This run uses the IHP SG13G2 PDK with a modified .lib file. The gates' delay, capacitance and power values were changed, so the results differ from those of the original IHP SG13G2. The other PDK files (.lef, .gds, wire RC) are unchanged.

==> src/rtl/cpu_pkg.sv <==
// cpu_pkg: opcodes, FSM states and instruction field offsets for the bus datapath
package cpu_pkg;
   localparam logic [2:0] OP_MV  = 3'b000;
   localparam logic [2:0] OP_MVI = 3'b001;
   localparam logic [2:0] OP_ADD = 3'b010;
   localparam logic [2:0] OP_SUB = 3'b011;
   localparam logic [2:0] OP_XOR = 3'b100;
   localparam logic [2:0] OP_NOP = 3'b101;
   typedef enum logic [2:0] {S_IDLE, S_DECODE, S_IMM, S_T2, S_T3} state_t;
   function automatic int op_lsb(input int data_w);
      return data_w - 3;
   endfunction
   function automatic int rx_lsb(input int data_w, input int sel_w);
      return data_w - 3 - sel_w;
   endfunction
   function automatic int ry_lsb(input int data_w, input int sel_w);
      return data_w - 3 - 2 * sel_w;
   endfunction
endpackage

==> src/rtl/gp_reg_file.sv <==
// gp_reg_file: general registers, one sync write port, two comb read ports and a debug read port
module gp_reg_file #(
   parameter int DATA_W = 16,
   parameter int NUM_REGS = 8,
   localparam int SEL_W = $clog2(NUM_REGS)
) (
   input  logic              clk,
   input  logic              rst,
   input  logic              we_i,
   input  logic [SEL_W-1:0]  waddr_i,
   input  logic [DATA_W-1:0] wdata_i,
   input  logic [SEL_W-1:0]  raddr_a_i,
   input  logic [SEL_W-1:0]  raddr_b_i,
   input  logic [SEL_W-1:0]  dbg_sel_i,
   output logic [DATA_W-1:0] rdata_a_o,
   output logic [DATA_W-1:0] rdata_b_o,
   output logic [DATA_W-1:0] dbg_data_o
);
   logic [DATA_W-1:0] regs_q [NUM_REGS];
   always_ff @(posedge clk)
      if (rst)
         for (int i = 0; i < NUM_REGS; i++) regs_q[i] <= '0;
      else if (we_i)
         regs_q[waddr_i] <= wdata_i;
   assign rdata_a_o  = regs_q[raddr_a_i];
   assign rdata_b_o  = regs_q[raddr_b_i];
   assign dbg_data_o = regs_q[dbg_sel_i];
endmodule

==> src/rtl/param_bus_datapath.sv <==
// param_bus_datapath: multi-cycle register/ALU datapath around a one-hot-select internal bus
module param_bus_datapath
   import cpu_pkg::*;
#(
   parameter int DATA_W = 16,
   parameter int NUM_REGS = 8,
   localparam int REG_SEL_W = $clog2(NUM_REGS)
) (
   input  logic                 clk,
   input  logic                 rst,
   input  logic [DATA_W-1:0]    instr_in,
   input  logic                 instr_valid,
   output logic                 instr_ready,
   input  logic [DATA_W-1:0]    imm_in,
   input  logic                 imm_valid,
   output logic                 imm_ready,
   output logic                 done,
   output logic                 illegal,
   output logic [DATA_W-1:0]    bus_out,
   output logic                 flag_z,
   output logic                 flag_c,
   input  logic [REG_SEL_W-1:0] dbg_sel,
   output logic [DATA_W-1:0]    dbg_data
);
   localparam int OP_LSB = op_lsb(DATA_W);
   localparam int RX_LSB = rx_lsb(DATA_W, REG_SEL_W);
   localparam int RY_LSB = ry_lsb(DATA_W, REG_SEL_W);
   if (NUM_REGS < 2 || (NUM_REGS & (NUM_REGS - 1)) != 0 || DATA_W < 3 + 2 * REG_SEL_W) begin : g_bad_params
      $error("param_bus_datapath: invalid DATA_W/NUM_REGS combination");
   end
   state_t state_q, state_d, st;
   logic [DATA_W-1:0] ir_q, a_q, g_q, rx_data, ry_data, bus;
   logic [DATA_W:0] alu;
   logic z_q, c_q, sel_x, sel_y, sel_imm, sel_g, we, load_a, load_g, unused_ir;
   logic [2:0] opcode;
   logic [REG_SEL_W-1:0] rx, ry;
   assign opcode = ir_q[OP_LSB +: 3];
   assign rx = ir_q[RX_LSB +: REG_SEL_W];
   assign ry = ir_q[RY_LSB +: REG_SEL_W];
   assign unused_ir = ^ir_q;
   // Reset forces the IDLE view combinationally so no done/illegal/write leaks out mid-instruction
   assign st = rst ? S_IDLE : state_q;
   always_comb begin
      state_d = st;
      instr_ready = 1'b0;
      imm_ready = 1'b0;
      done = 1'b0;
      illegal = 1'b0;
      sel_x = 1'b0;
      sel_y = 1'b0;
      sel_imm = 1'b0;
      sel_g = 1'b0;
      we = 1'b0;
      load_a = 1'b0;
      load_g = 1'b0;
      case (st)
         S_IDLE: begin
            instr_ready = 1'b1;
            state_d = instr_valid ? S_DECODE : S_IDLE;
         end
         S_DECODE: begin
            state_d = S_IDLE;
            if (opcode == OP_MV) begin
               sel_y = 1'b1;
               we = 1'b1;
               done = 1'b1;
            end else if (opcode == OP_NOP)
               done = 1'b1;
            else if (opcode == OP_MVI)
               state_d = S_IMM;
            else if (opcode inside {OP_ADD, OP_SUB, OP_XOR}) begin
               sel_x = 1'b1;
               load_a = 1'b1;
               state_d = S_T2;
            end else
               illegal = 1'b1;
         end
         S_IMM: begin
            imm_ready = 1'b1;
            sel_imm = imm_valid;
            we = imm_valid;
            done = imm_valid;
            state_d = imm_valid ? S_IDLE : S_IMM;
         end
         S_T2: begin
            sel_y = 1'b1;
            load_g = 1'b1;
            state_d = S_T3;
         end
         S_T3: begin
            sel_g = 1'b1;
            we = 1'b1;
            done = 1'b1;
            state_d = S_IDLE;
         end
         default: state_d = S_IDLE;
      endcase
   end
   assign bus = ({DATA_W{sel_x}} & rx_data) | ({DATA_W{sel_y}} & ry_data)
              | ({DATA_W{sel_imm}} & imm_in) | ({DATA_W{sel_g}} & g_q);
   // The MSB of the widened result is carry for ADD and borrow for SUB
   assign alu = opcode == OP_ADD ? {1'b0, a_q} + {1'b0, bus}
              : opcode == OP_SUB ? {1'b0, a_q} - {1'b0, bus}
              : {1'b0, a_q ^ bus};
   always_ff @(posedge clk)
      if (rst) begin
         state_q <= S_IDLE;
         ir_q <= '0;
         a_q <= '0;
         g_q <= '0;
         z_q <= 1'b0;
         c_q <= 1'b0;
      end else begin
         state_q <= state_d;
         if (instr_ready && instr_valid) ir_q <= instr_in;
         if (load_a) a_q <= bus;
         if (load_g) begin
            g_q <= alu[DATA_W-1:0];
            z_q <= alu[DATA_W-1:0] == '0;
            c_q <= alu[DATA_W];
         end
      end
   gp_reg_file #(.DATA_W(DATA_W), .NUM_REGS(NUM_REGS)) u_regs (
      .clk(clk),
      .rst(rst),
      .we_i(we),
      .waddr_i(rx),
      .wdata_i(bus),
      .raddr_a_i(rx),
      .raddr_b_i(ry),
      .dbg_sel_i(dbg_sel),
      .rdata_a_o(rx_data),
      .rdata_b_o(ry_data),
      .dbg_data_o(dbg_data)
   );
   assign bus_out = bus;
   assign flag_z = z_q;
   assign flag_c = c_q;
endmodule

==> config.mk <==
export PLATFORM = ihp-sg13g2
export DESIGN_NAME = param_bus_datapath
export DESIGN_NICKNAME = d
export VERILOG_FILES = /design/src/rtl/cpu_pkg.sv /design/src/rtl/gp_reg_file.sv /design/src/rtl/param_bus_datapath.sv
export SDC_FILE = /design/constraint.sdc
export NUM_CORES = 1
export LEC_CHECK = 0
export ABC_AREA = 1
export BUFFER_PORTS_ARGS = -buffer_cell sg13g2_buf_2
export CORE_ASPECT_RATIO = 0.8
export CORE_UTILIZATION = 67
export DETAILED_ROUTE_END_ITERATION = 8
export GPL_ROUTABILITY_DRIVEN = 0
export LIB_FILES = /design/modified/sg13g2_stdcell_typ_1p20V_25C.lib
export PLACE_DENSITY = 0.88
export REMOVE_ABC_BUFFERS = 1
export SYNTH_ARGS = -nofsm -noshare
export SYNTH_HDL_FRONTEND = slang
export SYNTH_SLANG_ARGS = --single-unit
==> constraint.sdc <==
create_clock -name clk -period 4.3 [get_ports clk]
set_clock_uncertainty 0.15 [all_clocks]
set_input_delay 0 -clock clk [delete_from_list [all_inputs] [get_ports clk]]
set_output_delay 0 -clock clk [all_outputs]
set_load 0.01 [all_outputs]
==> ihp-sg13g2_excerpts/config.mk <==
# Excerpt of ihp-sg13g2/config.mk
# A value set with ?= is a default, which the design's own settings replace.
export DONT_USE_CELLS += \
sg13g2_lgcp_1 \
sg13g2_sighold \
sg13g2_slgcp_1 \
sg13g2_dfrbp_2
export MIN_ROUTING_LAYER    ?= Metal2
export MAX_ROUTING_LAYER    ?= Metal5
==> ihp-sg13g2_excerpts/tech.lef <==
# Excerpt of ihp-sg13g2/lef/sg13g2_tech.lef
LAYER Metal2
  TYPE ROUTING ;
  DIRECTION VERTICAL ;
  PITCH 0.48 ;
  WIDTH 0.20 ;
END Metal2
LAYER Metal3
  TYPE ROUTING ;
  DIRECTION HORIZONTAL ;
  PITCH 0.42 ;
  WIDTH 0.20 ;
END Metal3
LAYER Metal4
  TYPE ROUTING ;
  DIRECTION VERTICAL ;
  PITCH 0.48 ;
  WIDTH 0.20 ;
END Metal4
LAYER Metal5
  TYPE ROUTING ;
  DIRECTION HORIZONTAL ;
  PITCH 0.42 ;
  WIDTH 0.20 ;
END Metal5
# Excerpt of ihp-sg13g2/lef/sg13g2_stdcell.lef
SITE CoreSite
  CLASS CORE ;
  SIZE 0.48 BY 3.78 ;
END CoreSite
==> ihp-sg13g2_excerpts/setRC.tcl <==
# Excerpt of ihp-sg13g2/setRC.tcl
# Resistance in kohm and capacitance in pF, per um of wire. Final timing uses extracted values instead.
set_layer_rc -layer Metal2 -resistance 2.53519E-03 -capacitance 1.69121E-04
set_layer_rc -layer Metal3 -resistance 1.54329E-03 -capacitance 1.82832E-04
set_layer_rc -layer Metal4 -resistance 6.31424E-04 -capacitance 1.66454E-04
set_layer_rc -layer Metal5 -resistance 6.84051E-04 -capacitance 8.57431E-05
set_wire_rc -signal -resistance 2.07259E-03 -capacitance 1.73072E-04
set_wire_rc -clock -resistance 2.48603E-03 -capacitance 1.44812E-04
==> ihp-sg13g2_excerpts/modified/cells.lib <==
/* Modified .lib (not the original IHP SG13G2 values) */
/* An excerpt, not the whole library; the values are the modified ones that the flow read. It holds,
   for a selection of cell families, the type with the most instances after synthesis (run 1). It
   also covers part of the worst setup path after synthesis (run 1). Delay tables are given for some
   arcs of that path, cut to the rows and columns near its slews and loads. Where several tables fit
   an arc's edges, the slowest sets its delay; tables that set no delay on this path are left out.
   Further tables are examples, with their first few index points only. Everything else is left out.
   */
/* /design/modified/sg13g2_stdcell_typ_1p20V_25C.lib (modified) */
library (sg13g2_stdcell_typ_1p20V_25C) {
  delay_model : table_lookup;
  capacitive_load_unit (1,pf);
  leakage_power_unit : "1pW";
  time_unit : "1ns";
  voltage_unit : "1V";
  input_threshold_pct_fall : 50;
  input_threshold_pct_rise : 50;
  nom_voltage : 1.2;
  output_threshold_pct_fall : 50;
  output_threshold_pct_rise : 50;
  slew_lower_threshold_pct_fall : 20;
  slew_lower_threshold_pct_rise : 20;
  slew_upper_threshold_pct_fall : 80;
  slew_upper_threshold_pct_rise : 80;
  power_lut_template (POWER_7x7ds1) {
    variable_1 : input_transition_time;
    variable_2 : total_output_net_capacitance;
  }
  lu_table_template (TIMING_DELAY_7x7ds1) {
    variable_1 : input_net_transition;
    variable_2 : total_output_net_capacitance;
  }
  power_lut_template (passive_POWER_7x1ds1) {
    variable_1 : input_transition_time;
  }
  cell (sg13g2_a21o_1) {
    area : 12.7008;
    pin (X) {
      direction : "output";
      function : "((A1*A2)+B1)";
      timing () {
        related_pin : "A2";
        timing_sense : positive_unate;
        timing_type : combinational;
        when : "!B1";
        cell_rise (TIMING_DELAY_7x7ds1) {
          index_1 ("0.0186, 0.0966, 0.174");
          index_2 ("0.001, 0.0234, 0.039");
          values ( \
            "0.0601305, 0.110247, 0.14142", \
            "0.0837168, 0.134135, 0.165305", \
            "0.100941, 0.152137, 0.183359" \
          );
        }
      }
    }
    pin (A1) {
      direction : "input";
      capacitance : 0.00296216;
    }
    pin (A2) {
      direction : "input";
      capacitance : 0.00306;
    }
    pin (B1) {
      direction : "input";
      capacitance : 0.00286848;
    }
  }
  cell (sg13g2_a21oi_1) {
    area : 9.072;
    cell_leakage_power : 147.675;
    pin (Y) {
      direction : "output";
      function : "!((A1*A2)+B1)";
      internal_power () {
        related_pin : "B1";
        rise_power (POWER_7x7ds1) {
          index_1 ("0.0186, 0.0966");
          index_2 ("0.001, 0.0234, 0.039");
          values ( \
            "0.00160949, 0.00193062, 0.00190099", \
            "0.00156683, 0.00175201, 0.00178648" \
          );
        }
      }
    }
    pin (A1) {
      direction : "input";
      capacitance : 0.00328517;
    }
    pin (A2) {
      direction : "input";
      capacitance : 0.00332394;
    }
    pin (B1) {
      direction : "input";
      capacitance : 0.00313734;
    }
  }
  cell (sg13g2_and2_1) {
    area : 9.072;
    cell_leakage_power : 177.517;
    pin (X) {
      direction : "output";
      function : "(A*B)";
      timing () {
        related_pin : "A";
        timing_sense : positive_unate;
        timing_type : combinational;
        cell_rise (TIMING_DELAY_7x7ds1) {
          index_1 ("0.0186, 0.0966, 0.174");
          index_2 ("0.001, 0.0234, 0.039");
          values ( \
            "0.0470712, 0.0959082, 0.126937", \
            "0.0699259, 0.119454, 0.150429", \
            "0.0849238, 0.135038, 0.166174" \
          );
        }
      }
    }
    pin (A) {
      direction : "input";
      capacitance : 0.00246628;
    }
    pin (B) {
      direction : "input";
      capacitance : 0.00246004;
    }
  }
  cell (sg13g2_buf_1) {
    area : 7.2576;
    cell_leakage_power : 69.4997;
    pin (X) {
      direction : "output";
      function : "A";
    }
    pin (A) {
      direction : "input";
      capacitance : 0.00301031;
    }
  }
  cell (sg13g2_buf_8) {
    area : 23.5872;
    pin (X) {
      direction : "output";
      function : "A";
      timing () {
        related_pin : "A";
        timing_sense : positive_unate;
        timing_type : combinational;
        cell_rise (TIMING_DELAY_7x7ds1) {
          index_1 ("0.0186, 0.0966, 0.174");
          index_2 ("0.001, 0.1872");
          values ( \
            "0.054753, 0.126137", \
            "0.0918049, 0.164341", \
            "0.11591, 0.190371" \
          );
        }
      }
    }
    pin (A) {
      direction : "input";
      capacitance : 0.0113925;
    }
  }
  cell (sg13g2_dfrbpq_1) {
    area : 48.9888;
    cell_leakage_power : 546.252;
    pin (Q) {
      direction : "output";
      function : "IQ";
      timing () {
        related_pin : "CLK";
        timing_sense : non_unate;
        timing_type : rising_edge;
        cell_rise (TIMING_DELAY_7x7ds1) {
          index_1 ("0.0186, 0.0966");
          index_2 ("0.001, 0.0234");
          values ( \
            "0.0922241, 0.130718", \
            "0.114391, 0.153224" \
          );
        }
      }
    }
    pin (CLK) {
      direction : "input";
      capacitance : 0.00332362;
      internal_power () {
        rise_power (passive_POWER_7x1ds1) {
          index_1 ("0.0186, 0.0966");
          values ( \
            "0.00839557, 0.00810198" \
          );
        }
      }
    }
    pin (D) {
      direction : "input";
      capacitance : 0.00170354;
    }
    pin (RESET_B) {
      direction : "input";
      capacitance : 0.00610399;
    }
    ff (IQ,IQN) {
      clear : "RESET_B'";
      clocked_on : "CLK";
      next_state : "D";
    }
  }
  cell (sg13g2_inv_1) {
    area : 5.4432;
    cell_leakage_power : 40.9521;
    pin (Y) {
      direction : "output";
      function : "!(A)";
    }
    pin (A) {
      direction : "input";
      capacitance : 0.00275275;
    }
  }
  cell (sg13g2_inv_4) {
    area : 10.8864;
    pin (Y) {
      direction : "output";
      function : "!(A)";
      timing () {
        related_pin : "A";
        timing_sense : negative_unate;
        timing_type : combinational;
        cell_fall (TIMING_DELAY_7x7ds1) {
          index_1 ("0.0186, 0.0966, 0.174");
          index_2 ("0.001, 0.0936");
          values ( \
            "0.0143128, 0.0634606", \
            "0.0281427, 0.103556", \
            "0.0351418, 0.133432" \
          );
        }
      }
    }
    pin (A) {
      direction : "input";
      capacitance : 0.0107723;
    }
  }
  cell (sg13g2_mux2_1) {
    area : 18.144;
    cell_leakage_power : 155.194;
    pin (X) {
      direction : "output";
      function : "(!S*A0)+(S*A1)";
      timing () {
        related_pin : "A0";
        timing_sense : positive_unate;
        timing_type : combinational;
        cell_rise (TIMING_DELAY_7x7ds1) {
          index_1 ("0.0186, 0.0966");
          index_2 ("0.001, 0.0234");
          values ( \
            "0.0629876, 0.119291", \
            "0.0913016, 0.14787" \
          );
        }
      }
    }
    pin (A0) {
      direction : "input";
      capacitance : 0.00266933;
    }
    pin (A1) {
      direction : "input";
      capacitance : 0.00276923;
    }
    pin (S) {
      direction : "input";
      capacitance : 0.0048483;
    }
  }
  cell (sg13g2_nand2_1) {
    area : 7.2576;
    cell_leakage_power : 59.3093;
    pin (Y) {
      direction : "output";
      function : "!(A*B)";
      timing () {
        related_pin : "A";
        timing_sense : negative_unate;
        timing_type : combinational;
        cell_fall (TIMING_DELAY_7x7ds1) {
          index_1 ("0.0186, 0.0966, 0.174");
          index_2 ("0.001, 0.0234");
          values ( \
            "0.0304508, 0.125383", \
            "0.0534605, 0.167255", \
            "0.0664304, 0.20321" \
          );
        }
      }
      internal_power () {
        related_pin : "B";
        rise_power (POWER_7x7ds1) {
          index_1 ("0.0186, 0.0966");
          index_2 ("0.001, 0.0234");
          values ( \
            "0.00141943, 0.00152679", \
            "0.00130842, 0.00142773" \
          );
        }
      }
    }
    pin (A) {
      direction : "input";
      capacitance : 0.00297251;
    }
    pin (B) {
      direction : "input";
      capacitance : 0.00306746;
    }
  }
  cell (sg13g2_nor2_1) {
    area : 7.2576;
    cell_leakage_power : 82.0943;
    pin (Y) {
      direction : "output";
      function : "!(A+B)";
      timing () {
        related_pin : "B";
        timing_sense : negative_unate;
        timing_type : combinational;
        cell_rise (TIMING_DELAY_7x7ds1) {
          index_1 ("0.0186, 0.0966");
          index_2 ("0.001, 0.0234");
          values ( \
            "0.0272916, 0.129271", \
            "0.0449051, 0.156455" \
          );
        }
      }
    }
    pin (A) {
      direction : "input";
      capacitance : 0.00282783;
    }
    pin (B) {
      direction : "input";
      capacitance : 0.00271473;
    }
  }
  cell (sg13g2_o21ai_1) {
    area : 9.072;
    cell_leakage_power : 130.439;
    pin (Y) {
      direction : "output";
      function : "!((A1+A2)*B1)";
      timing () {
        related_pin : "A1";
        timing_sense : negative_unate;
        timing_type : combinational;
        cell_rise (TIMING_DELAY_7x7ds1) {
          index_1 ("0.0186, 0.0966");
          index_2 ("0.001, 0.0234, 0.039");
          values ( \
            "0.0601573, 0.201264, 0.297886", \
            "0.0858135, 0.230429, 0.327305" \
          );
        }
      }
    }
    pin (A1) {
      direction : "input";
      capacitance : 0.00316926;
    }
    pin (A2) {
      direction : "input";
      capacitance : 0.00314016;
    }
    pin (B1) {
      direction : "input";
      capacitance : 0.00301705;
    }
  }
  cell (sg13g2_or2_2) {
    area : 10.8864;
    cell_leakage_power : 142.901;
    pin (X) {
      direction : "output";
      function : "(A+B)";
      timing () {
        related_pin : "A";
        timing_sense : positive_unate;
        timing_type : combinational;
        cell_rise (TIMING_DELAY_7x7ds1) {
          index_1 ("0.0186, 0.0966, 0.174");
          index_2 ("0.001, 0.0468, 0.078");
          values ( \
            "0.041278, 0.0856759, 0.112741", \
            "0.0670356, 0.11191, 0.138965", \
            "0.0846312, 0.130834, 0.157845" \
          );
        }
      }
    }
    pin (A) {
      direction : "input";
      capacitance : 0.00289819;
    }
    pin (B) {
      direction : "input";
      capacitance : 0.00269468;
    }
  }
  cell (sg13g2_tiehi) {
    area : 7.2576;
    cell_leakage_power : 52.8402;
    pin (L_HI) {
      direction : "output";
      function : "1";
    }
  }
  cell (sg13g2_xnor2_1) {
    area : 14.5152;
    cell_leakage_power : 169.447;
    pin (Y) {
      direction : "output";
      function : "!(A^B)";
      timing () {
        related_pin : "A";
        timing_sense : non_unate;
        timing_type : combinational;
        cell_rise (TIMING_DELAY_7x7ds1) {
          index_1 ("0.0186, 0.0966, 0.174");
          index_2 ("0.001, 0.0234, 0.039");
          values ( \
            "0.0538521, 0.184551, 0.273584", \
            "0.0811184, 0.216397, 0.30579", \
            "0.0980567, 0.243903, 0.334069" \
          );
        }
      }
    }
    pin (A) {
      direction : "input";
      capacitance : 0.00730833;
    }
    pin (B) {
      direction : "input";
      capacitance : 0.0066148;
    }
  }
}
(results with the modified .lib)
After elaboration in Yosys (flattened, before gate mapping)
Memory sizes are Yosys's and may differ from the RTL's. A register that Yosys moved wholly into a read port is not among the register bits.
Cells that the tools add are included.
{"block": "totals", "reg_bits": 53, "mem_bits_rw": 128, "in_bits": 39, "out_inout_bits": 38, "elab_cells": 75, "n_memories": 1}
{"block": "classes", "addsub": 2, "eq_ne": 9, "mux": 43, "n_bitwise": 8, "n_reduce_logical": 6}
{"name": "u_regs.regs_q", "depth": 8, "word_bits": 16, "rd": 3, "rd_clocked_by_memory_dff": 2, "wr": 8, "line": "gp_reg_file.sv:19", "rtl": "logic [DATA_W-1:0] regs_q [NUM_REGS];"}
{"cell": "$and 16x16->16", "count": 4}
{"cell": "$or 16x16->16", "count": 3}
{"cell": "$mux 17", "count": 2}
{"cell": "$mux 1", "count": 25}
{"cell": "$mux 3", "count": 6}
{"cell": "$add 16x16->17", "count": 1}
{"cell": "$sub 16x16->17", "count": 1}
{"cell": "$logic_not 16->1", "count": 1}
{"cell": "$mux 16", "count": 1}
{"cell": "$reduce_or 16->1", "count": 1}
{"cell": "$xor 16x16->16", "count": 1}
{"cell": "$eq 3x2->1 const B", "count": 4}
{"cell": "$pmux 3 s4", "count": 1}
{"cell": "$mux 2", "count": 5}
{"cell": "$eq 3x3->1 const B", "count": 3}
{"cell": "$eq 3x1->1 const B", "count": 2}
{"cell": "$logic_not 3->1", "count": 2}
{"cell": "$pmux 1 s3", "count": 2}
{"cell": "$reduce_bool 3->1", "count": 1}
{"cell": "$pmux 1 s2", "count": 1}
{"cell": "$logic_and 1x1->1", "count": 1}

Longest topological paths before layout
Gate-level depths: netlist (run 1).
{"block": "logic_depth", "depth_word": 15, "ltp_mapped": 36, "ltp_nobuf": 34}

Hierarchy
Synthesis (run 1) repeated with hierarchy kept, for this count alone.
{"block": "unflattened", "cells_unflattened": 1996, "area_unflattened_um2": 23983.9}
{"mod": "gp_reg_file", "n_inst": 1, "cells_each": 1382, "area_each_um2": 17137.0, "seq_area_each_um2": 6270.6}
{"mod": "param_bus_datapath", "n_inst": 1, "cells_each": 614, "area_each_um2": 6846.9, "seq_area_each_um2": 2253.5}

Worst setup path before layout (run 1)
OpenSTA, ideal clock, no wires.
{"block": "synth_path", "kind": "register to register", "start": "register (tool-made name)", "end": "register z_q, in the netlist flag_z", "setup_ns": 0.068, "t_arrival_ns": 1.655, "required_time_ns": 4.082, "setup_slack_ns": 2.427, "stages_incl_launch_ff": 31, "path_buffers": 4, "synth_period_minus_slack_ns": 1.873, "path_cell_list": "dfrbpq_1 -> buf_8 -> inv_4 -> buf_8 -> buf_8 -> o21ai_1 -> a21o_1 -> a21oi_1 -> nor3_2 -> buf_4 -> nor2_2 -> nor2_2 -> and2_1 -> nor2b_2 -> nor2b_2 -> nor2b_1 -> nor2b_2 -> and2_1 -> nor2_1 -> nor2_1 -> nor2_2 -> nand2_1 -> nor2_1 -> nand2_1 -> nor3_2 -> nand2_2 -> nor2_2 -> nand2_2 -> nor2_2 -> a21oi_2 -> nor2b_2"}
{"element": "end signal: assignment", "line": "param_bus_datapath.sv:111", "rtl": "z_q <= 1'b0;"}
{"element": "end signal: assignment", "line": "param_bus_datapath.sv:119", "rtl": "z_q <= alu[DATA_W-1:0] == '0;"}
{"element": "end: declaration", "line": "param_bus_datapath.sv:34", "rtl": "logic z_q, c_q, sel_x, sel_y, sel_imm, sel_g, we, load_a, load_g, unused_ir;"}

Use of the excerpt's cells after synthesis (run 1)
{"cell_type": "nand2_1", "count": 293, "area_um2": 2126.5}
{"cell_type": "nor2_1", "count": 227, "area_um2": 1647.5}
{"cell_type": "a21oi_1", "count": 221, "area_um2": 2004.9}
{"cell_type": "o21ai_1", "count": 220, "area_um2": 1995.8}
{"cell_type": "inv_1", "count": 199, "area_um2": 1083.2}
{"cell_type": "dfrbpq_1", "count": 180, "area_um2": 8818.0}
{"cell_type": "buf_1", "count": 63, "area_um2": 457.2}
{"cell_type": "buf_8", "count": 19, "area_um2": 448.2}
{"cell_type": "inv_4", "count": 10, "area_um2": 108.9}
{"cell_type": "mux2_1", "count": 9, "area_um2": 163.3}
{"cell_type": "a21o_1", "count": 8, "area_um2": 101.6}
{"cell_type": "and2_1", "count": 7, "area_um2": 63.5}
{"cell_type": "xnor2_1", "count": 2, "area_um2": 29.0}
{"cell_type": "or2_2", "count": 1, "area_um2": 10.9}
{"cell_type": "tiehi", "count": 1, "area_um2": 7.3}
{"cell_type": "other types (18)", "count": 322, "area_um2": 3684.5}
{"cell_type": "total", "count": 1782, "area_um2": 22750.2}

Cell delays on the worst setup path before layout (run 1)
OpenSTA, ideal clock, no wires.
{"block": "synth_path_start", "kind": "register to register", "launch_clock_arrival_ns": 0.0000}
{"cell_type": "dfrbpq_1", "arc": "CLK to Q", "edges": "rise to rise", "input_slew_ns": 0.0000, "load_pF": 0.0116, "cell_delay_ns": 0.1051, "out_arrival_ns": 0.1051}
{"cell_type": "buf_8", "arc": "A to X", "edges": "rise to rise", "input_slew_ns": 0.0341, "load_pF": 0.0476, "cell_delay_ns": 0.0800, "out_arrival_ns": 0.1851}
{"cell_type": "inv_4", "arc": "A to Y", "edges": "rise to fall", "input_slew_ns": 0.0367, "load_pF": 0.0224, "cell_delay_ns": 0.0303, "out_arrival_ns": 0.2154}
{"cell_type": "buf_8", "arc": "A to X", "edges": "fall to fall", "input_slew_ns": 0.0230, "load_pF": 0.0387, "cell_delay_ns": 0.0769, "out_arrival_ns": 0.2923}
{"cell_type": "buf_8", "arc": "A to X", "edges": "fall to fall", "input_slew_ns": 0.0295, "load_pF": 0.0309, "cell_delay_ns": 0.0772, "out_arrival_ns": 0.3695}
{"cell_type": "o21ai_1", "arc": "A1 to Y", "edges": "fall to rise", "input_slew_ns": 0.0269, "load_pF": 0.0031, "cell_delay_ns": 0.0762, "out_arrival_ns": 0.4457}
{"cell_type": "a21o_1", "arc": "A2 to X", "edges": "rise to rise", "input_slew_ns": 0.0618, "load_pF": 0.0034, "cell_delay_ns": 0.0785, "out_arrival_ns": 0.5242}
{"cell_type": "a21oi_1", "arc": "A2 to Y", "edges": "rise to fall", "input_slew_ns": 0.0218, "load_pF": 0.0072, "cell_delay_ns": 0.0507, "out_arrival_ns": 0.5749}
{"cell_type": "nor3_2", "arc": "C to Y", "edges": "fall to rise", "input_slew_ns": 0.0441, "load_pF": 0.0051, "cell_delay_ns": 0.0560, "out_arrival_ns": 0.6309}
{"cell_type": "buf_4", "arc": "A to X", "edges": "rise to rise", "input_slew_ns": 0.0557, "load_pF": 0.0342, "cell_delay_ns": 0.1156, "out_arrival_ns": 0.7465}
{"cell_type": "nor2_2", "arc": "B to Y", "edges": "rise to fall", "input_slew_ns": 0.0507, "load_pF": 0.0083, "cell_delay_ns": 0.0303, "out_arrival_ns": 0.7768}
{"cell_type": "nor2_2", "arc": "A to Y", "edges": "fall to rise", "input_slew_ns": 0.0206, "load_pF": 0.0127, "cell_delay_ns": 0.0578, "out_arrival_ns": 0.8346}
{"cell_type": "[... 7 more ...]"}
{"cell_type": "nor2_1", "arc": "B to Y", "edges": "rise to fall", "input_slew_ns": 0.0330, "load_pF": 0.0051, "cell_delay_ns": 0.0278, "out_arrival_ns": 1.1819}
{"cell_type": "nor2_2", "arc": "B to Y", "edges": "fall to rise", "input_slew_ns": 0.0279, "load_pF": 0.0058, "cell_delay_ns": 0.0373, "out_arrival_ns": 1.2192}
{"cell_type": "nand2_1", "arc": "A to Y", "edges": "rise to fall", "input_slew_ns": 0.0335, "load_pF": 0.0026, "cell_delay_ns": 0.0421, "out_arrival_ns": 1.2613}
{"cell_type": "nor2_1", "arc": "B to Y", "edges": "fall to rise", "input_slew_ns": 0.0310, "load_pF": 0.0030, "cell_delay_ns": 0.0394, "out_arrival_ns": 1.3007}
{"cell_type": "nand2_1", "arc": "A to Y", "edges": "rise to fall", "input_slew_ns": 0.0354, "load_pF": 0.0050, "cell_delay_ns": 0.0532, "out_arrival_ns": 1.3539}
{"cell_type": "nor3_2", "arc": "C to Y", "edges": "fall to rise", "input_slew_ns": 0.0480, "load_pF": 0.0058, "cell_delay_ns": 0.0595, "out_arrival_ns": 1.4134}
{"cell_type": "nand2_2", "arc": "A to Y", "edges": "rise to fall", "input_slew_ns": 0.0595, "load_pF": 0.0051, "cell_delay_ns": 0.0491, "out_arrival_ns": 1.4626}
{"cell_type": "nor2_2", "arc": "B to Y", "edges": "fall to rise", "input_slew_ns": 0.0357, "load_pF": 0.0061, "cell_delay_ns": 0.0399, "out_arrival_ns": 1.5025}
{"cell_type": "nand2_2", "arc": "B to Y", "edges": "rise to fall", "input_slew_ns": 0.0356, "load_pF": 0.0051, "cell_delay_ns": 0.0483, "out_arrival_ns": 1.5508}
{"cell_type": "nor2_2", "arc": "B to Y", "edges": "fall to rise", "input_slew_ns": 0.0353, "load_pF": 0.0063, "cell_delay_ns": 0.0402, "out_arrival_ns": 1.5910}
{"cell_type": "a21oi_2", "arc": "A1 to Y", "edges": "rise to fall", "input_slew_ns": 0.0360, "load_pF": 0.0051, "cell_delay_ns": 0.0364, "out_arrival_ns": 1.6275}
{"cell_type": "nor2b_2", "arc": "A to Y", "edges": "fall to rise", "input_slew_ns": 0.0277, "load_pF": 0.0017, "cell_delay_ns": 0.0271, "out_arrival_ns": 1.6546}
{"block": "synth_capture", "t_arrival_ns": 1.6546, "required_time_ns": 4.0816, "setup_slack_ns": 2.4270}

(results with the modified .lib)
==> results of run 1 <==
-- power by group through the flow --
stage | registers (mW) | clock network (mW) | logic, mW
finish | 1.75 | 1.27 | 0.378
CTS | 1.75 | 1.26 | 0.355
detailed placement | 1.77 | 0 | 0.337
floorplan | 1.78 | 0 | 0.190
global route | 1.75 | 1.34 | 0.414
global placement | 1.77 | 0 | 0.322
-- kinds of logic (layout without fill, tap and decap cells) --
family	after synthesis	after routing	share of synthesized area (%)
other	1	180	0.03190
XOR/XNOR	2	2	0.1276
multiplexers	9	9	0.7178
AND/OR/NAND/NOR	698	698	24.89
AO/OA/AOI/OAI	551	551	23.54
flip-flops	180	180	38.76
buffers and inverters	341	559	11.93
-- sequential cells by signal (all words and copies together), names as in the netlist, named ones only --
signal         count
u_regs.regs_q    128
a_q               16
g_q               16
ir_q               9
state_q            3
flag_c             1
flag_z             1
-- cells in the mapped netlist (all sizes together), types with 13 or more instances --
cell	instances	share of area, %
nand2	297	9.5
nor2	252	8.4
a21oi	238	9.9
o21ai	220	8.8
inv	214	5.4
dfrbpq	180	39
buf	127	6.5
nor3	85	4.0
a22oi	62	3.0
nor2b	34	1.6
a221oi	23	1.5
nand3	13	0.52
-- stage by stage --
stage	cells	utilization (%)	worst slack (ns)	hold slack (ns)
after global placement	2071	73.10	1.812	-0.01455
after global routing	2179	80.23	0.7802	0.05119
after floorplan	1834	-	1.757	-0.1148
final	2179	80.23	0.9669	0.04060
after CTS	2179	80.23	1.055	0.01399
after detailed placement	2071	73.10	1.741	-0.008541
-- worst reg2reg max path, stage by stage, from the launching register on --
cell           delay [ns]
dfrbpq_1             0.19
buf_1                0.21
buf_1                0.22
buf_1                0.19
buf_1                0.20
buf_1                0.20
a21oi_1              0.07
o21ai_1              0.06
a22oi_1              0.07
nor2_1               0.08
a221oi_1             0.04
o21ai_1              0.12
nor2_1               0.09
nor2_1               0.11
inv_1                0.06
a21oi_1              0.05
inv_1                0.05
nor2_2               0.07
a21oi_2              0.06
a21oi_2              0.06
dlygate4sd3_1        0.37
nor3_2               0.03
dlygate4sd3_1        0.37
nor3_1               0.10
nor3_2               0.04
-- layout make-up --
class / count / area [um^2]
Multi-Input combinational cell: 1260 / 11210
Inverter: 214 / 1228
Clock buffer: 61 / 1613
Fill cell: 1387 / 6601
Tie cell: 180 / 1306
Sequential cell: 180 / 8818
Timing Repair Buffer: 284 / 2613
-- final timing paths --
kind | cells past startpoint | slack, ns | to | from
setup / recovery | 24 | 0.97 | g_q[15]$_SDFFE_PP0P_ | flop
hold / removal | 2 | 0.04 | g_q[10]$_SDFFE_PP0P_ | g_q[10]$_SDFFE_PP0P_
setup reg to reg | 24 | 0.97 | g_q[15]$_SDFFE_PP0P_ | flop
hold reg to reg | 2 | 0.04 | g_q[10]$_SDFFE_PP0P_ | g_q[10]$_SDFFE_PP0P_
-- layout by cell type, fill, tap and decap left out, types with 67 or more instances in the layout --
master / n
a21oi_1: 221
buf_1: 168
buf_2: 81
dfrbpq_1: 180
inv_1: 199
nand2_1: 293
nor2_1: 227
nor3_1: 67
o21ai_1: 220
tiehi: 180
-- per-layer routing --
| metal | vias up | wire (um) |
|---|---|---|
| Metal1 | 6606 | - |
| Metal2 | 6258 | 26730 |
| Metal3 | 1143 | 24190 |
| Metal4 | 32 | 7578 |
| Metal5 | - | 172 |
==> summary.txt, run 1 <==
Run status
  • Outcome: complete, but fails checks
  • Failing checks: fanout limit

Floorplanning
  • Die Area: ~48000 um^2
  • Core area: 33390 um^2
  • Die H: 199.8 um
  • Rows: 43
  • Initial Util: 68.14%
  • Die Span X: approximately 240 um
  • # IOs: 77
  • Tap cells: 0

Critical path
  • Crit path DAT: between 3 and 4 ns
  • Crit path top cell by count: buf_1
  • Crit end category: flop
  • CP Cell Sequence: buf_1 -> buf_1 -> buf_1 -> buf_1 -> buf_1 -> a21oi_1 -> o21ai_1 -> a22oi_1 -> nor2_1 -> a221oi_1 -> o21ai_1 -> nor2_1 -> nor2_1 -> inv_1 -> a21oi_1 -> inv_1 -> nor2_2 -> a21oi_2 -> a21oi_2 -> dlygate4sd3_1 -> nor3_2 -> dlygate4sd3_1 -> nor3_1 -> nor3_2
  • CP delay by family, top: buffers and inverters
  • Kind of critical path: flop to flop
  • Crit path buf inv count: 9
  • Req. time, crit path: around 4.5 ns
  • Critical Path Start Type: flop
  • Crit path max-delay cell type: dlygate4sd3_1
  • Max incr delay on CP: ~0.37 ns
  • Largest fanout on the critical path: 8

Drt
  • Routed wire length: around 59 mm
  • DR WL/cell: 26.92 um
  • Residual DRC: 0
  • Vias/cell: 6.443
  • 1st-pass router iterations: 5
  • Drt first-iter violations: approximately 1.7k
  • Vias: approximately 14k
  • Final ANT Viol Nets: 0

Synthesis
  • Main synth FF type: dfrbpq_1
  • Warnings from Yosys: 1
  • Synth Instances: around 1.8k
  • Mean Syn Cell Area: ~13 um^2
  • Unique masters post-synth: 33
  • Register bit total from synthesis: 180
  • Post-Syn Area: 22750 um^2
  • Register area share after synthesis: 38.76%

Final layout
  • Final instance area: 26790 um^2
  • Ant diodes: 0
  • Share of cells above drive strength 1: a little over a tenth
  • Area delta synth->final: 17.75%
  • Post-layout net count: 2208

Pwr
  • Lkg Pwr: 534.6 nW
  • Flop pwr share: between 50% and 60%
  • PwrDens: 127.1 nW/um^2
  • Logic pwr share: between 10 and 15%
  • Sw Ratio: 29.02%
  • VDD IR-drop max: ~2.7 mV
  • Part of the power in the clock network: a little under two fifths
  • Sw power: just under 1 mW
  • Internal: between 2 and 2.5 mW
  • PnR Total Power: 3.404 mW

Place
  • Port Buffer Count: 69
  • Area of placed instances: between 20000 and 25000 um^2
  • HPWL after DPL: 42.48 mm

CTS
  • TritonCTS Buffers: approximately 50
  • Clock Latency Late Sink: 0.41 ns
  • Post-CTS Resized: 0
  • Number of H-tree levels: 5
  • Hold Buf Count CTS: between 40 and 50
  • Bufs on Longest Clock Path: 3
  • CTS clk-pin slew, worst paths: approximately 0.030 ns
  • CTS tree: done
  • Clock sinks: 180
  • Clock Tree Root: buf_8
  • Setup Fix Bufs, Post-CTS: 0

Global routing
  • Vias in the first global route: about 13k
  • GRT Resource Usage Total: around 16%
  • Initial antenna violation count: 0
  • Total grt overflow: 0
  • Global-route wire length before repair: around 90 mm
  • Metal4 GRT Util: about 2.3%
  • Metal2 GRT Util: roughly 40%
  • Largest net degree at the start of global routing: 17
  • Most Crowded Layer GR: Metal2
  • Global-route Metal3 utilization: about a quarter

Timing
  • Final TNS setup: 0 ns
  • Max-fanout violation count: 1
  • Final period utilization: a little under 80%
  • Final hold vios: 0
  • Final setup fails: 0
  • Min Tclk post-route: 3.333 ns
  • Max-slew headroom: between 80% and 90%
  • Max Slew Vio Count: 0
  • Worst Max-Slew Pin Slew: roughly 0.31 ns
  • RSZ-0062 raised after global routing: false
  • Fmax: about 300 MHz

Worst hold path
  • HP Class: flop to flop

Run
  • Max Cap Viol: 0
Power figures use the tool's default switching activity.
==> run 2: changes to the inputs <==
ABC_AREA = 0   (was 1)
CORE_UTILIZATION = 56   (was 67)
PLACE_DENSITY = 0.79   (was 0.88)
clock period = 2.8 ns   (was 4.3 ns; I/O delays follow)
(results with the modified .lib)
==> run 2 against run 1 <==
Net effect:
- maximum frequency up 23%
- highest routed layer is now Metal4
- wire length down 16%
- first-iteration DRC count down 54%
- the flow still finishes with violations (fanout limit)
==> summary.txt, run 2 <==
Run status
  • Outcome: complete, but fails checks
  • Failing checks: fanout limit

Drt
  • Final ANT Viol Nets: 0
  • Metal4 WL: between 2 and 2.5 mm
  • DR WL/cell: ~30 um
  • 1st-pass router iterations: 5
  • Residual DRC: 0
  • Metal2 Routed Length: roughly 25 mm
  • Vias: between 10k and 15k
  • Vias/cell: between 6 and 7
  • Routed wire length: just under 50 mm
  • Drt first-iter violations: 778
  • Wire length on Metal3: roughly 22 mm

Final layout
  • Fillers: between 1.5k and 2k
  • Layout Utilization: between 60% and 70%
  • Area delta synth->final: 19.34%
  • Ant diodes: 0
  • Post-layout net count: 1700
  • Largest registers: u_regs.regs_q (128), a_q (16), g_q (16)
  • Share of cells above drive strength 1: approximately a tenth
  • Top reg by flops: u_regs.regs_q
  • Commonest non-fill, non-tap cells in the layout: dfrbpq_1, tiehi, nand2_1
  • Largest register FFs: around 130

Global routing
  • Total grt overflow: 0
  • GRT Resource Usage Total: between 10% and 20%
  • Global-route Metal3 utilization: between 10% and 20%
  • Most Crowded Layer GR: Metal2
  • Metal4 GRT Util: less than 1%
  • Vias in the first global route: 10.78k
  • Metal2 GRT Util: between 20 and 30%
  • Initial antenna violation count: 0
  • Global-route wire length before repair: 75.91 mm
  • Largest net degree at the start of global routing: 17

Floorplanning
  • Die Span X: approximately 260 um
  • Core area: 38810 um^2
  • Die Area: approximately 55000 um^2
  • # IOs: slightly below 80
  • Die H: between 200 and 250 um
  • Tap cells: 0
  • Rows: 46
  • Initial Util: 57.75%

Pwr
  • VDD IR-drop max: roughly 3.7 mV
  • PwrDens: about 190 nW/um^2
  • Logic pwr share: 7.4%
  • Flop pwr share: between 50% and 60%
  • Sw power: between 1 and 1.5 mW
  • Lkg Pwr: around 830 nW
  • Internal: roughly 3.7 mW
  • Sw Ratio: between 20% and 30%
  • Part of the power in the clock network: about two fifths

Place
  • HPWL after DPL: about 37 mm
  • Port Buffer Count: between 60 and 70
  • Pre-CTS WS: 0.07325 ns

CTS
  • Clock sinks: 180
  • TritonCTS Buffers: just under 50
  • Bufs on Longest Clock Path: 3
  • Clock Latency Late Sink: 0.42 ns
  • Number of H-tree levels: 5
  • CTS tree: done
  • CTS clk-pin slew, worst paths: 0.03 ns
  • Clock Tree Root: buf_8

Timing
  • Final period utilization: just under 100%
  • Final setup fails: 0
  • Fmax: 369.5 MHz
  • Max-fanout violation count: 1
  • Min Tclk post-route: 2.706 ns
  • Setup ws final: between 0.09 and 0.1 ns
  • Worst Max-Slew Pin Slew: between 0.6 and 0.7 ns
  • Max-slew headroom: roughly three quarters
  • Max Slew Vio Count: 0
  • Final hold vios: 0

Synthesis
  • Register area share after synthesis: between 30% and 40%
  • Warnings from Yosys: 1
  • Main synth FF type: dfrbpq_1
  • Mean Syn Cell Area: between 15 and 20 um^2
  • Most frequent cell after synthesis: dfrbpq_1
  • Synth area leader: dfrbpq_1
  • Synth top area cells: dfrbpq_1, mux4_1, mux2_1
  • Synth Instances: around 1.3k
  • Unique masters post-synth: 37
  • Synth top area share: about two fifths
  • Post-Syn Area: roughly 22000 um^2
  • Register bit total from synthesis: 180
  • Synth cell count leaders: dfrbpq_1, nand2_1, o21ai_1

Critical path
  • Crit end category: flop
  • Largest fanout on the critical path: 8
  • Crit path DAT: 2.91 ns
  • Critical Path Start Type: flop
  • Kind of critical path: flop to flop
  • Req. time, crit path: ~3 ns

Worst hold path
  • HP Class: input port to flop
  • Hold Crit Start: imm_in[9]

Run
  • Max Cap Viol: 0
## run 2: cell types whose count changed in the layout (fill, tap and decap cells not counted), sizes merged, moves of 76 or more
cell	previous run	this run
mux2	9	85
nor2	252	56
inv	214	35
mux4	0	95
a21oi	238	66
o21ai	220	131
nand2	297	151
## run 2: through the flow
step / area [um^2] / total power, mW / instances / hold slack [ns] / setup TNS, ns
4_1_cts: 26620 / 4.968 / 1659 / 0.006340 / 0
5_1_grt: 26750 / 5.130 / 1671 / 0.03117 / -0.1581
2_1_floorplan: 22550 / 2.923 / 1335 / -0.1168 / -0.9613
3_3_place_gp: 24310 / 3.029 / 1555 / -0.008568 / 0
3_5_place_dp: 24310 / 3.035 / 1555 / -0.005496 / 0
6_report: 26750 / 4.993 / 1671 / 0.02528 / 0
## run 2: kinds of logic (layout without fill, tap and decap cells)
| kind of cell | after synthesis | count (layout) | synth area share (%) |
|---|---|---|---|
| compound gates | 243 | 243 | 10.52 |
| xor+xnor | 27 | 27 | 1.749 |
| buf+inv | 171 | 371 | 6.064 |
| flops | 180 | 180 | 39.35 |
| mux | 180 | 180 | 23.03 |
| other cells | 1 | 180 | 0.03238 |
| simple gates | 490 | 490 | 19.25 |
## run 2: critical path: stages, from the launching register on
cell	delay, ns
dfrbpq_1	0.25
buf_2	0.22
mux4_1	0.21
mux2_1	0.09
nand3_1	0.05
nand3_1	0.17
buf_1	0.13
nand2_1	0.08
nand2_1	0.07
a21oi_1	0.05
o21ai_1	0.11
nand4_1	0.08
buf_1	0.12
nand3_1	0.13
a21oi_1	0.11
nor4_2	0.05
nor3_2	0.09
mux2_1	0.14
or4_1	0.14
nor4_2	0.11
a21o_1	0.08
## run 2: what timing repair did
item	CTS	global route
resized for setup	0	11
endpoints found under the hold margin	83	0
endpoints found under the setup margin	0	6
setup buffers	0	12
hold buffers	43	0
## run 2: path summary, 6_finish.rpt
| path | end | slack (ns) | depth (start not counted) |
|---|---|---|---|
| min | g_q[9]$_SDFFE_PP0P_ | 0.03 | 8 |
| max reg2reg | flag_z$_SDFFE_PP0P_ | 0.09 | 20 |
| max | flag_z$_SDFFE_PP0P_ | 0.09 | 20 |
| min reg2reg | g_q[13]$_SDFFE_PP0P_ | 0.04 | 2 |
## run 2: final cells by class
| class | count | area (um^2) | area share [%] |
|---|---|---|---|
| flip-flops and latches | 180 | 8818 | 32.97 |
| tie cells | 180 | 1306 | 4.884 |
| inverters | 35 | 197.8 | 0.7394 |
| multi-input cells | 940 | 12230 | 45.74 |
| repair buffers | 275 | 2576 | 9.633 |
| clock buffers | 61 | 1613 | 6.031 |
## run 2: power by group through the flow
stage	logic (mW)	registers, mW	clock network, mW
2_1_floorplan	0.200	2.72	0
3_3_place_gp	0.327	2.70	0
3_5_place_dp	0.332	2.70	0
4_1_cts	0.355	2.68	1.94
5_1_grt	0.395	2.68	2.06
6_report	0.369	2.68	1.94
## run 2: metal layers
metal,share of wire [%],vias to the layer above
Metal5,0,-
Metal4,4.4,0
Metal3,45,364
Metal2,51,4996
Metal1,-,5417
